**src/rtl/dram_arb_pkg.sv**
```systemverilog
// Shared types, default widths and helpers for the DRAM port arbiter.
package dram_arb_pkg;

   localparam int unsigned DEF_N_PORTS     = 2;
   localparam int unsigned DEF_ADDR_W      = 32;
   localparam int unsigned DEF_DATA_W      = 32;
   localparam int unsigned DEF_TIMEOUT_CYC = 1024;

   typedef enum logic [1:0] {
      IDLE = 2'd0,
      BUSY = 2'd1,
      DONE = 2'd2
   } state_t;

   // Bit offset of channel idx inside a packed per-port bus of element width w.
   function automatic int unsigned pack_off(input int unsigned idx, input int unsigned w);
      return idx * w;
   endfunction

   // Width of a port index; at least one bit even for a single port.
   function automatic int unsigned idx_w(input int unsigned n);
      return (n > 1) ? $clog2(n) : 1;
   endfunction

endpackage

```
**src/rtl/rr_arbiter.sv**
```systemverilog
// Round-robin grant: one-hot pick of the first requester after port `last`, wrapping.
module rr_arbiter
   import dram_arb_pkg::*;
#(
   parameter int unsigned N = 2
) (
   input  logic [N-1:0]          req,
   input  logic [idx_w(N)-1:0]   last,
   output logic [N-1:0]          grant
);

   localparam int unsigned IW = idx_w(N);

   logic [IW:0]  sh;
   logic [N-1:0] req_rot;
   logic [N-1:0] gnt_rot;

   // Rotate so the port after `last` sits at bit 0, take the lowest set bit, rotate back.
   always_comb begin
      sh      = {1'b0, last} + (IW+1)'(1);
      req_rot = N'({req, req} >> sh);
      gnt_rot = req_rot & (~req_rot + N'(1));
      grant   = N'({gnt_rot, gnt_rot} >> ((IW+1)'(N) - sh));
   end

endmodule

```
**src/rtl/dram_port_arb.sv**
```systemverilog
// Multi-port DRAM arbiter: round-robin grant, single outstanding access, miss stall.
// Optional miss timeout abort enabled by defining DRAM_ARB_TIMEOUT_EN.
module dram_port_arb
   import dram_arb_pkg::*;
#(
   parameter int unsigned N_PORTS     = DEF_N_PORTS,
   parameter int unsigned ADDR_W      = DEF_ADDR_W,
   parameter int unsigned DATA_W      = DEF_DATA_W,
   parameter int unsigned TIMEOUT_CYC = DEF_TIMEOUT_CYC
) (
   input  logic                        clk,
   input  logic                        rst,
   input  logic [N_PORTS-1:0]          req_valid,
   input  logic [N_PORTS-1:0]          req_we,
   input  logic [N_PORTS*ADDR_W-1:0]   req_addr,
   input  logic [N_PORTS*DATA_W-1:0]   req_wdata,
   output logic [N_PORTS-1:0]          req_ready,
   output logic [N_PORTS-1:0]          resp_valid,
   output logic [DATA_W-1:0]           resp_rdata,
   output logic                        resp_err,
   output logic [ADDR_W-1:0]           addr,
   output logic [DATA_W-1:0]           wdata,
   input  logic [DATA_W-1:0]           rdata,
   output logic                        write_enable_DRAM,
   output logic                        read_enable_DRAM,
   input  logic                        miss
);

   localparam int unsigned IDX_W = idx_w(N_PORTS);

   state_t              state_q, state_d;
   logic [IDX_W-1:0]    owner_q, owner_d;
   logic [IDX_W-1:0]    last_q, last_d;
   logic [ADDR_W-1:0]   addr_q, addr_d;
   logic [DATA_W-1:0]   wdata_q, wdata_d;
   logic                wen_q, wen_d;
   logic                ren_q, ren_d;
   logic [DATA_W-1:0]   rdata_q, rdata_d;
   logic [N_PORTS-1:0]  resp_valid_q, resp_valid_d;
   logic                finish;

`ifdef DRAM_ARB_TIMEOUT_EN
   localparam int unsigned CNT_W = $clog2(TIMEOUT_CYC + 1);
   logic [CNT_W-1:0]    cnt_q, cnt_d;
   logic                err_q, err_d;
`endif

   logic [N_PORTS-1:0]  grant;
   logic [IDX_W-1:0]    grant_idx;
   logic                sel_we;
   logic [ADDR_W-1:0]   sel_addr;
   logic [DATA_W-1:0]   sel_wdata;
   logic [ADDR_W-1:0]   addr_arr  [N_PORTS];
   logic [DATA_W-1:0]   wdata_arr [N_PORTS];

   for (genvar g = 0; g < N_PORTS; g++) begin : g_unpack
      assign addr_arr[g]  = req_addr[pack_off(g, ADDR_W) +: ADDR_W];
      assign wdata_arr[g] = req_wdata[pack_off(g, DATA_W) +: DATA_W];
   end

   rr_arbiter #(.N(N_PORTS)) u_rr (
      .req   (req_valid),
      .last  (last_q),
      .grant (grant)
   );

   // Mux out the granted port's request fields.
   always_comb begin
      grant_idx = '0;
      sel_we    = 1'b0;
      sel_addr  = '0;
      sel_wdata = '0;
      for (int i = 0; i < N_PORTS; i++) begin
         if (grant[i]) begin
            grant_idx = IDX_W'(i);
            sel_we    = req_we[i];
            sel_addr  = addr_arr[i];
            sel_wdata = wdata_arr[i];
         end
      end
   end

   // Handshake is combinational so the grant lands in the requesting cycle.
   assign req_ready = (state_q == IDLE && !rst) ? grant : '0;

   always_comb begin
      state_d      = state_q;
      owner_d      = owner_q;
      last_d       = last_q;
      addr_d       = addr_q;
      wdata_d      = wdata_q;
      wen_d        = wen_q;
      ren_d        = ren_q;
      rdata_d      = rdata_q;
      resp_valid_d = '0;
      finish       = 1'b0;
`ifdef DRAM_ARB_TIMEOUT_EN
      cnt_d        = cnt_q;
      err_d        = 1'b0;
`endif
      unique case (state_q)
         IDLE: begin
            if (|grant) begin
               owner_d = grant_idx;
               last_d  = grant_idx;
               addr_d  = sel_addr;
               wdata_d = sel_wdata;
               wen_d   = sel_we;
               ren_d   = !sel_we;
               state_d = BUSY;
            end
         end
         BUSY: begin
            if (!miss) begin
               if (ren_q) rdata_d = rdata;
               finish = 1'b1;
            end
`ifdef DRAM_ARB_TIMEOUT_EN
            else if (cnt_q == CNT_W'(TIMEOUT_CYC - 1)) begin
               err_d  = 1'b1;
               finish = 1'b1;
            end else begin
               cnt_d = cnt_q + CNT_W'(1);
            end
`endif
         end
         DONE:    state_d = IDLE;
         default: state_d = IDLE;
      endcase
      // Completion (normal or aborted) closes the DRAM access and notifies the owner.
      if (finish) begin
         wen_d        = 1'b0;
         ren_d        = 1'b0;
         resp_valid_d = N_PORTS'(1) << owner_q;
         state_d      = DONE;
`ifdef DRAM_ARB_TIMEOUT_EN
         cnt_d        = '0;
`endif
      end
   end

   always_ff @(posedge clk or posedge rst) begin
      if (rst) begin
         state_q      <= IDLE;
         owner_q      <= '0;
         last_q       <= IDX_W'(N_PORTS - 1);
         addr_q       <= '0;
         wdata_q      <= '0;
         wen_q        <= 1'b0;
         ren_q        <= 1'b0;
         rdata_q      <= '0;
         resp_valid_q <= '0;
`ifdef DRAM_ARB_TIMEOUT_EN
         cnt_q        <= '0;
         err_q        <= 1'b0;
`endif
      end else begin
         state_q      <= state_d;
         owner_q      <= owner_d;
         last_q       <= last_d;
         addr_q       <= addr_d;
         wdata_q      <= wdata_d;
         wen_q        <= wen_d;
         ren_q        <= ren_d;
         rdata_q      <= rdata_d;
         resp_valid_q <= resp_valid_d;
`ifdef DRAM_ARB_TIMEOUT_EN
         cnt_q        <= cnt_d;
         err_q        <= err_d;
`endif
      end
   end

   assign addr              = addr_q;
   assign wdata             = wdata_q;
   assign write_enable_DRAM = wen_q;
   assign read_enable_DRAM  = ren_q;
   assign resp_valid        = resp_valid_q;
   assign resp_rdata        = rdata_q;
`ifdef DRAM_ARB_TIMEOUT_EN
   assign resp_err          = err_q;
`else
   assign resp_err          = 1'b0;
`endif

endmodule

```
**config.mk**
```make
export PLATFORM = ihp-sg13g2
export DESIGN_NAME = dram_port_arb
export DESIGN_NICKNAME = d
export VERILOG_FILES = /design/src/rtl/dram_arb_pkg.sv /design/src/rtl/rr_arbiter.sv /design/src/rtl/dram_port_arb.sv
export SDC_FILE = /design/constraint.sdc
export NUM_CORES = 1
export LEC_CHECK = 0
export ABC_AREA = 1
export BUFFER_PORTS_ARGS = -buffer_cell sg13g2_buf_2
export CAP_MARGIN = 20
export CORE_ASPECT_RATIO = 1.75
export CORE_UTILIZATION = 53
export DETAILED_ROUTE_END_ITERATION = 8
export GPL_TIMING_DRIVEN = 0
export PLACE_DENSITY = 0.93
export SLEW_MARGIN = 20
export SYNTH_ARGS = -nofsm -noshare
export SYNTH_HDL_FRONTEND = slang
export SYNTH_SLANG_ARGS = --single-unit
export TNS_END_PERCENT = 50
```
**constraint.sdc**
```tcl
create_clock -name clk -period 3.6 [get_ports clk]
set_input_delay 0.18 -clock clk [delete_from_list [all_inputs] [get_ports clk]]
set_output_delay 0.18 -clock clk [all_outputs]
set_load 0.05 [all_outputs]
```
==> results.ini, run 1 <==
[sta]
setup_viol = 0
max_slew.worst_pin.slew_ps = 315
timing.final.crit_period_ps = 1470
final.setup.tns_ps = 0
period_share_pct = 40.9
final-hold-violation-count = 0
whs_ps = 51.6
fanout_violations = 1
maxSlewViolCount = 0
grt_setup_unrepaired = no
maxSlewHeadroom_pct = 87.4
clock-skew-final_ps = 4.61
max_freq_ghz = 0.679

[pwr]
pwr-share-clk_pct = 18.2
seq_power_share_pct = 42.8
p_int_mw = 3.61
power_density_nw_per_um2 = 411
irDropWorstVdd_mv = 11.6
power.switching_fraction_pct = 35.5
power.combinational.fraction_pct = 38.9
totalPowerFinal_mw = 5.59
cellLeakagePower_nw = 402
power.switching_mw = 1.98

[finish]
flow.area_growth_from_synthesis_pct = 37.3
layout_commonest_cell = sg13g2_nand2_1
final_cell_area_um2 = 13600
post_route_cells_drive_above_1_share_pct = 33.1
n_diodes = 0
mostFrequentLayoutCells = 297 x sg13g2_nand2_1, 286 x sg13g2_buf_2, 132 x sg13g2_nand3_1
final_nets = 1192

[setup_path]
rr_worst_depth = 11
cp_max_fo = 8
worst_path_largest_cell_delay_ps = 210
timing.critical_path.cells = buf_4 -> buf_8 -> buf_1 -> buf_2 -> buf_1 -> nand2_1 -> nor3_1 -> buf_2
r2r_slack_ps = 2180
cp_slowest_cell = sg13g2_buf_1
worstSetupStartpointType = input port
crit_type = input port to output pin
r2r_end = wdata[15]
critical_path.startpoint = req_valid[0]
timing.rr.start = state_q[1]
crit_path_end_kind = output pin
critPathRequiredTime_ps = 3420
cp-endpoint = req_ready[0]
arrival_ps = 1290

[synthesis]
synth.ff_latch_count = 104
synth.yosys.seq_area_share_pct = 51.4
syn_nets = 839
yosysTopAreaCellShare_pct = 51.4
synth_cells = 672
ys.warnings.count = 1
cells_taking_the_most_area_after_synthesis = sg13g2_dfrbpq_1 51%, sg13g2_nand2_1 22%, sg13g2_nand3_1 12%
syn_area_per_cell_um2 = 14.8
synth_cell_types = 20
synthesis.area_um2 = 9920
synth_largest_area_cell = sg13g2_dfrbpq_1

[floorplan]
initial_utilization_pct = 54.4
die_height_um = 216
nWellTaps = 0
die_w_um = 138
die_area_um2 = 29900
io_pins = 270
core-area_um2 = 18200
rows = 47

[clock_network]
numClockSinks = 104
clock_latency_ps = 300
cts.repair_timing.setup_buffer_count = 0
cts_max_path_buffers = 2
tritoncts = done
post_cts_resize_count = 0
cts.root.buffer_cell = sg13g2_buf_8
cts-buffers-inserted = 17
htree_levels = 4
clk_pin_slew_worst_paths_ps = 30
cts-hold-fix-buffers = 0

[run]
maxCapViolCount = 0

[grt]
grt_overflow = 0
global_route.usage.total_pct = 12.9
antenna_found_initial = 0
grt_max_degree = 17
vias_in_the_first_global_route = 5560
global_route_wire_length_before_repair_um = 41900

[place]
total_placed_instance_area_um2 = 12800
post-dp-hpwl_um = 23100
port-buffer-count = 266
routabilityCongestion = 0.580

[route]
drc = 0
routed_wirelength_um = 28500
wire_per_inst_um = 27.6
post_drt_antenna_nets = 0
post_drt_via_cell_ratio = 5.72
route.vias.total = 5894
drtPass1Iterations = 4
initialDrtViolationCount = 369

[min_path]
holdCritPathClass = input port to register

[status]
failed_checks = max-fanout violations
status = finished with violations

==> state kept, by name, indices dropped and copies added (netlist names) <==
signal / count
last_q: 1
wdata: 32
resp_rdata: 32
state_q: 2
addr: 32
resp_valid: 2
write_enable_DRAM: 1
read_enable_DRAM: 1
owner_q: 1
==> cell families after synthesis <==
group / share of synthesized area, %
AOI/OAI and AO/OA: 3.15
and+or+nand+nor: 35.1
DFF: 51.4
other: 0.0732
buffers and inverters: 10.3
==> how the worst min path moves through the flow <==
stage	startpoint	end	slack (ps)	depth (start not counted)
6_report	miss	state_q[1]	50	2
3_5_place_dp	owner_q	resp_valid[0]	260	1
4_1_cts	rdata[1]	resp_rdata[1]	30	3
3_3_place_gp	owner_q	resp_valid[0]	250	1
5_1_grt	miss	state_q[1]	20	2
2_1_floorplan	owner_q	resp_valid[0]	240	1
==> final cells by class <==
class | count | area, um^2
multi-input cells | 476 | 3800
tie cells | 1 | 7.26
repair buffers | 334 | 2910
fillers | 808 | 4630
inverters | 38 | 216
clock inverters | 8 | 43.5
plain buffers | 53 | 806
flip-flops and latches | 104 | 5090
clock buffers | 17 | 749
==> cells in the mapped netlist <==
cell type,count
sg13g2_nor2_1,3
sg13g2_nand2_2,4
sg13g2_nor3_2,1
sg13g2_inv_1,35
sg13g2_buf_8,20
sg13g2_buf_2,20
sg13g2_inv_2,2
sg13g2_a21oi_1,1
sg13g2_buf_4,8
sg13g2_nor2_2,2
sg13g2_nand3_1,132
sg13g2_nand2_1,297
sg13g2_tielo,1
sg13g2_nor2b_1,1
sg13g2_o21ai_1,32
sg13g2_dfrbpq_1,104
sg13g2_buf_1,5
sg13g2_a21o_1,1
sg13g2_nor3_1,2
sg13g2_inv_4,1
==> worst max-delay path: cells and delay by family <==
| family | cells | cell delay (ps) |
|---|---|---|
| buffers and inverters | 6 | 880 |
| AND/OR/NAND/NOR | 2 | 240 |
==> power by group through the flow <==
| stage | Combinational (mW) | Clock (mW) | Sequential [mW] |
|---|---|---|---|
| after floorplan | 0.697 | 0 | 3.14 |
| after global placement | 2.05 | 0 | 2.40 |
| after detailed placement | 2.17 | 0 | 2.40 |
| after CTS | 2.19 | 1.03 | 2.40 |
| after global routing | 2.32 | 1.07 | 2.43 |
| final | 2.18 | 1.02 | 2.40 |
==> through the flow <==
step                      cells  utilization (%)  setup slack (ps)
after global placement      938             67.6               746
final                      1031             74.6              2130
after detailed placement   1006             70.3              2120
after CTS                  1031             74.6              2120
after floorplan             672                -              1420
after global routing       1031             74.6              2040
==> layer usage <==
layer	wire length [um]	vias to the layer above	GRT usage, %
Metal1	-	2929	-
Metal2	15600	2699	36.8
Metal3	11300	264	17.3
Metal5	0	-	0
Metal4	1610	2	0.463
Power figures use the tool's default switching activity.
==> run 2: changes to the inputs <==
--- a/config.mk
+++ b/config.mk
@@ -9,10 +9,10 @@
 export BUFFER_PORTS_ARGS = -buffer_cell sg13g2_buf_2
 export CAP_MARGIN = 20
 export CORE_ASPECT_RATIO = 1.75
-export CORE_UTILIZATION = 53
+export CORE_UTILIZATION = 49
 export DETAILED_ROUTE_END_ITERATION = 8
 export GPL_TIMING_DRIVEN = 0
-export PLACE_DENSITY = 0.93
+export PLACE_DENSITY = 0.87
 export SLEW_MARGIN = 20
 export SYNTH_ARGS = -nofsm -noshare
 export SYNTH_HDL_FRONTEND = slang
==> constraint.sdc (replaced) <==
create_clock -name clk -period 1.55 [get_ports clk]
set_input_delay 0.0775 -clock clk [delete_from_list [all_inputs] [get_ports clk]]
set_output_delay 0.0775 -clock clk [all_outputs]
set_load 0.05 [all_outputs]
==> results.ini, run 2 (synthesis results as in run 1) <==
[status]
status = finished with violations
failed_checks = max-fanout violations

[finish]
post_route_cells_drive_above_1_share_pct = 32.1
layout_commonest_cell = sg13g2_nand2_1
final_nets = 1228
n_diodes = 0
mostFrequentLayoutCells = 297 x sg13g2_nand2_1, 287 x sg13g2_buf_2, 132 x sg13g2_nand3_1
flow.area_growth_from_synthesis_pct = 43.3
layout.core_utilization_pct = 71.7

[setup_path]
worst_path_largest_cell_delay_ps = 260
crit_type = register to register
cp_top_family = buffers and inverters
crit_path_end_kind = register
path_common_cell = sg13g2_buf_8
arrival_ps = 1620
critPathRequiredTime_ps = 1730
worstSetupStartpointType = register
cp_max_fo = 8
worst-path-buf-inv = 7
cp_slowest_cell = sg13g2_buf_1
timing.critical_path.cells = inv_2 -> nand2_2 -> nor2_2 -> buf_8 -> inv_4 -> buf_8 -> buf_1 -> buf_8 -> buf_1 -> nand2_1 -> nand2_1

[pwr]
p_int_mw = 8.43
irDropWorstVdd_mv = 11.4
pwr-share-clk_pct = 18.2
cellLeakagePower_nw = 474
power_density_nw_per_um2 = 926
power.combinational.fraction_pct = 39.3
power.switching_fraction_pct = 35.9
power.switching_mw = 4.73
seq_power_share_pct = 42.5

[sta]
fanout_violations = 1
clock-skew-final_ps = 12.7
setup_viol = 0
max_slew.worst_pin.slew_ps = 315
maxSlewViolCount = 0
max_freq_ghz = 0.693
maxSlewHeadroom_pct = 87.4
final-hold-violation-count = 0
grt_setup_unrepaired = no
timing.final.crit_period_ps = 1440
whs_ps = 23.2
period_share_pct = 93.0

[route]
initialDrtViolationCount = 494
wl_metal2_um = 16600
drc = 0
routed_wirelength_um = 31500
metal3_length_um = 12600
wl_metal4_um = 2210
post_drt_antenna_nets = 0
wire_per_inst_um = 29.5
drtPass1Iterations = 4
post_drt_via_cell_ratio = 5.94
route.vias.total = 6341

[grt]
global_route.usage.total_pct = 13.2
grt_overflow = 0
grt_busiest_layer = Metal2
metal4_usage_pct = 0.944
antenna_found_initial = 0
grt_max_degree = 17
global_route_wire_length_before_repair_um = 46200
vias_in_the_first_global_route = 5944
global_route.usage.metal2_pct = 35.5
globalRoutemetal3Util_pct = 17.9

[clock_network]
htree_levels = 4
cts.root.buffer_cell = sg13g2_buf_8
cts_max_path_buffers = 2
clock_latency_ps = 300
clk_pin_slew_worst_paths_ps = 30
numClockSinks = 104
cts-buffers-inserted = 17
tritoncts = done

[place]
port-buffer-count = 266
post-dp-hpwl_um = 23100
routabilityCongestion = 0.567

[floorplan]
initial_utilization_pct = 50.0
core-area_um2 = 19800
die_area_um2 = 31800
rows = 49
die_w_um = 143
nWellTaps = 0
io_pins = 270
die_height_um = 223

[run]
maxCapViolCount = 0

[min_path]
holdCritPathClass = input port to register

[run 2: cell count changes in the layout (fill, tap and decap cells not counted)]
cell / change
sg13g2_buf_1: -1
sg13g2_buf_2: +1
sg13g2_dlygate4sd3_1: +36
sg13g2_inv_1: -1
sg13g2_inv_2: +1
[run 2: metrics by stage]
stage	setup TNS, ps	cell area [um^2]	setup slack, ps	std cells	total power, mW
after global placement	-5190	12300	-84.2	938	10.3
after detailed placement	0	12800	154	1006	10.6
final	0	14200	108	1067	13.2
after global routing	0	14200	16.8	1067	13.7
after CTS	0	14200	146	1064	13.1
after floorplan	0	9920	355	672	8.89
[run 2: worst min-delay path: cells and delay by family]
kind / cells / cell delay [ps]
and+or+nand+nor: 4 / 170
buffers and inverters: 1 / 60
[run 2: timing repair]
item                                    in CTS  in global routing
hold buffers                                33                  3
hold endpoints to repair                    34                  2
setup buffers                                0                  0
gates resized for setup                      0                  1
endpoints found under the setup margin       0                  1
[run 2: final cells by class]
class,instances,area [um^2]
Multi-Input combinational cell,476,3800
Timing Repair Buffer,370,3500
Sequential cell,104,5090
Clock inverter,8,43.5
Fill cell,909,5620
Clock buffer,17,749
Inverter,38,218
Tie cell,1,7.26
Buffer,53,806
[run 2: final timing paths]
kind / from / to / slack (ps) / cells after the start
worst max-delay path: state_q[1] / wdata[7] / 110 / 11
worst min-delay path: req_addr[60] / addr[28] / 20 / 5
worst max register to register: state_q[1] / wdata[7] / 110 / 11
worst min register to register: owner_q / resp_valid[0] / 280 / 1
max in group asynchronous: rst / wdata[26] / 620 / 6
min in group asynchronous: rst / write_enable_DRAM / 320 / 4
[run 2: layer usage]
layer	part of all wire, %	up-vias
Metal5	0.27	-
Metal4	7.0	14
Metal3	40	315
Metal2	53	3005
Metal1	-	3007
[run 2: power groups by stage]
stage,clock (mW),combinational (mW),sequential (mW)
floorplan,0,1.62,7.27
global placement,0,4.78,5.56
detailed placement,0,5.04,5.57
CTS,2.39,5.11,5.56
global route,2.51,5.49,5.66
finish,2.39,5.17,5.60
==> run 3: changes to the inputs <==
--- a/config.mk
+++ b/config.mk
@@ -5,11 +5,10 @@
 export SDC_FILE = /design/constraint.sdc
 export NUM_CORES = 1
 export LEC_CHECK = 0
-export ABC_AREA = 1
 export BUFFER_PORTS_ARGS = -buffer_cell sg13g2_buf_2
-export CAP_MARGIN = 20
+export CAP_MARGIN = 0
 export CORE_ASPECT_RATIO = 1.75
-export CORE_UTILIZATION = 49
+export CORE_UTILIZATION = 46
 export DETAILED_ROUTE_END_ITERATION = 8
 export GPL_TIMING_DRIVEN = 0
 export PLACE_DENSITY = 0.87
==> results.ini, run 3 <==
[status]
status = finished with violations
failed_checks = negative hold slack, max-fanout violations

[clock_network]
cts.root.buffer_cell = sg13g2_buf_8
cts_max_path_buffers = 2
numClockSinks = 104
tritoncts = done
clk_pin_slew_worst_paths_ps = 30
cts-buffers-inserted = 17
clock_latency_ps = 300
htree_levels = 4

[route]
drtPass1Iterations = 5
metal3_length_um = 11200
wl_metal4_um = 3780
wl_metal2_um = 16700
post_drt_via_cell_ratio = 6.28
drc = 0
initialDrtViolationCount = 442
routed_wirelength_um = 31800
wire_per_inst_um = 36.4
route.vias.total = 5486
post_drt_antenna_nets = 0

[floorplan]
rows = 45
die_w_um = 134
die_height_um = 209
nWellTaps = 0
die_area_um2 = 28000
initial_utilization_pct = 47.2
io_pins = 270
core-area_um2 = 16800

[synthesis]
post_synth_most_frequent_cells = 104 x sg13g2_dfrbpq_1, 67 x sg13g2_inv_1, 66 x sg13g2_a22oi_1, 66 x sg13g2_o21ai_1, 31 x sg13g2_mux2_1
yosysTopAreaCellShare_pct = 64.2
synth.yosys.seq_area_share_pct = 64.2
synth_compound_area_share_pct = 16.7
cells_taking_the_most_area_after_synthesis = sg13g2_dfrbpq_1 64%, sg13g2_a22oi_1 9.0%, sg13g2_o21ai_1 7.5%
synth_cells = 384
synth_cell_types = 23
yosys-mux-area-fraction_pct = 7.59
synthesis.area_um2 = 7940
ys.warnings.count = 1
synth_largest_area_cell = sg13g2_dfrbpq_1
yosys.area_share.xor_xnor_pct = 0
synth_ff_type = sg13g2_dfrbpq_1
syn_nets = 551
syn_area_per_cell_um2 = 20.7
synth_most_common_cell = sg13g2_dfrbpq_1
dominant_combinational_cell_family_by_area_after_synthesis = compound AO/OA/AOI/OAI gates
synthSimpleGateAreaFrac_pct = 2.08
synth.ff_latch_count = 104

[setup_path]
arrival_ps = 1680
critical_path.startpoint = state_q[1]
crit_type = register to register
rr_worst_depth = 8
critPathRequiredTime_ps = 1720
timing.rr.start = state_q[1]
crit_path_end_kind = register
r2r_end = addr[23]
r2r_slack_ps = 40
worstSetupStartpointType = register
cp_max_fo = 8
cp-endpoint = addr[23]

[grt]
antenna_found_initial = 0
grt_max_degree = 17
vias_in_the_first_global_route = 5133
global_route.usage.total_pct = 14.7
grt_overflow = 0
global_route_wire_length_before_repair_um = 43700

[sta]
final-hold-violation-count = 1
fanout_violations = 1
worst_setup_margin_ps = 40.3
period_share_pct = 97.4
timing.final.crit_period_ps = 1510
whs_ps = -1.46
max_slew.worst_pin.slew_ps = 267
max_freq_ghz = 0.662
clock-skew-final_ps = 4.50
maxSlewViolCount = 0
maxSlewHeadroom_pct = 89.4
setup_viol = 0

[finish]
n_diodes = 0
mostFrequentLayoutCells = 283 x sg13g2_buf_2, 153 x sg13g2_dlygate4sd3_1, 104 x sg13g2_dfrbpq_1
layout_commonest_cell = sg13g2_buf_2
post_route_cells_drive_above_1_share_pct = 36.9
layout.core_utilization_pct = 83.4
final_cell_area_um2 = 14000
final_nets = 1034
flow.area_growth_from_synthesis_pct = 76.7
final.fill_count = 460

[min_path]
holdCritStartpoint = req_wdata[29]
holdCritPathClass = input port to register

[place]
total_placed_instance_area_um2 = 10700
port-buffer-count = 268
post-dp-hpwl_um = 19000
detailedPlace.worstSlack_ps = 69.3
routabilityCongestion = 0.619

[pwr]
cellLeakagePower_nw = 361
irDropWorstVdd_mv = 16.3
power_density_nw_per_um2 = 1010

[run]
maxCapViolCount = 0

run 3: kinds of logic after synthesis:
| group | count (synthesis) |
|---|---|
| flip-flops | 104 |
| buffers and inverters | 95 |
| AND/OR/NAND/NOR | 18 |
| multiplexers | 33 |
| AO/OA/AOI/OAI | 133 |
| other | 1 |
run 3: area by class of cell:
type | count | area [um^2] | area share (%)
Buffer | 27 | 377 | 2.69
Sequential cell | 104 | 5090 | 36.3
Multi-Input combinational cell | 184 | 2100 | 15.0
Timing Repair Buffer | 464 | 5280 | 37.6
Tie cell | 1 | 7.26 | 0.0517
Inverter | 68 | 377 | 2.69
Clock buffer | 17 | 749 | 5.34
Clock inverter | 8 | 43.5 | 0.310
run 3: how the worst min path moves through the flow:
stage                       to  depth (start not counted)
detailed placement   wdata[23]                          3
global route         wdata[10]                          3
floorplan           state_q[0]                          2
global placement     wdata[17]                          3
CTS                  wdata[21]                          3
finish               wdata[29]                          3
run 3: timing repair:
| item | 4_1_cts | 5_1_grt |
|---|---|---|
| hold endpoints to repair | 97 | 8 |
| hold buffers | 145 | 8 |
| setup buffers | 1 | 1 |
| endpoints found under the setup margin | 1 | 16 |
| resized for setup | 6 | 10 |
| pin swaps | 1 | 1 |
run 3: routing by layer:
metal | share of wire (%) | vias up | global-route usage, %
Metal3 | 35 | 468 | 17.8
Metal2 | 53 | 2615 | 40.9
Metal4 | 12 | 16 | 2.50
Metal1 | - | 2387 | -
Metal5 | 0.26 | - | 0
run 3: where the power goes:
group	total (mW)	switching, mW	internal [mW]
clock network	2.37	0.810	1.56
registers	5.95	0.530	5.42
logic	5.88	3.74	2.15
total	14.2	5.08	9.13
run 3: metrics by stage:
stage | cells | total power, mW | setup TNS [ps]
global placement | 652 | 10.6 | -73.9
global route | 873 | 14.6 | -111
CTS | 864 | 13.8 | 0
finish | 873 | 14.2 | 0
floorplan | 384 | 9.15 | 0
detailed placement | 693 | 10.9 | 0
run 3: critical path: stages, from the launching register on:
cell	delay [ps]
sg13g2_dfrbpq_1	190
sg13g2_nor2_2	110
sg13g2_o21ai_1	80
sg13g2_buf_4	110
sg13g2_buf_1	100
sg13g2_buf_2	140
sg13g2_a22oi_1	150
sg13g2_o21ai_1	100
sg13g2_dlygate4sd3_1	410
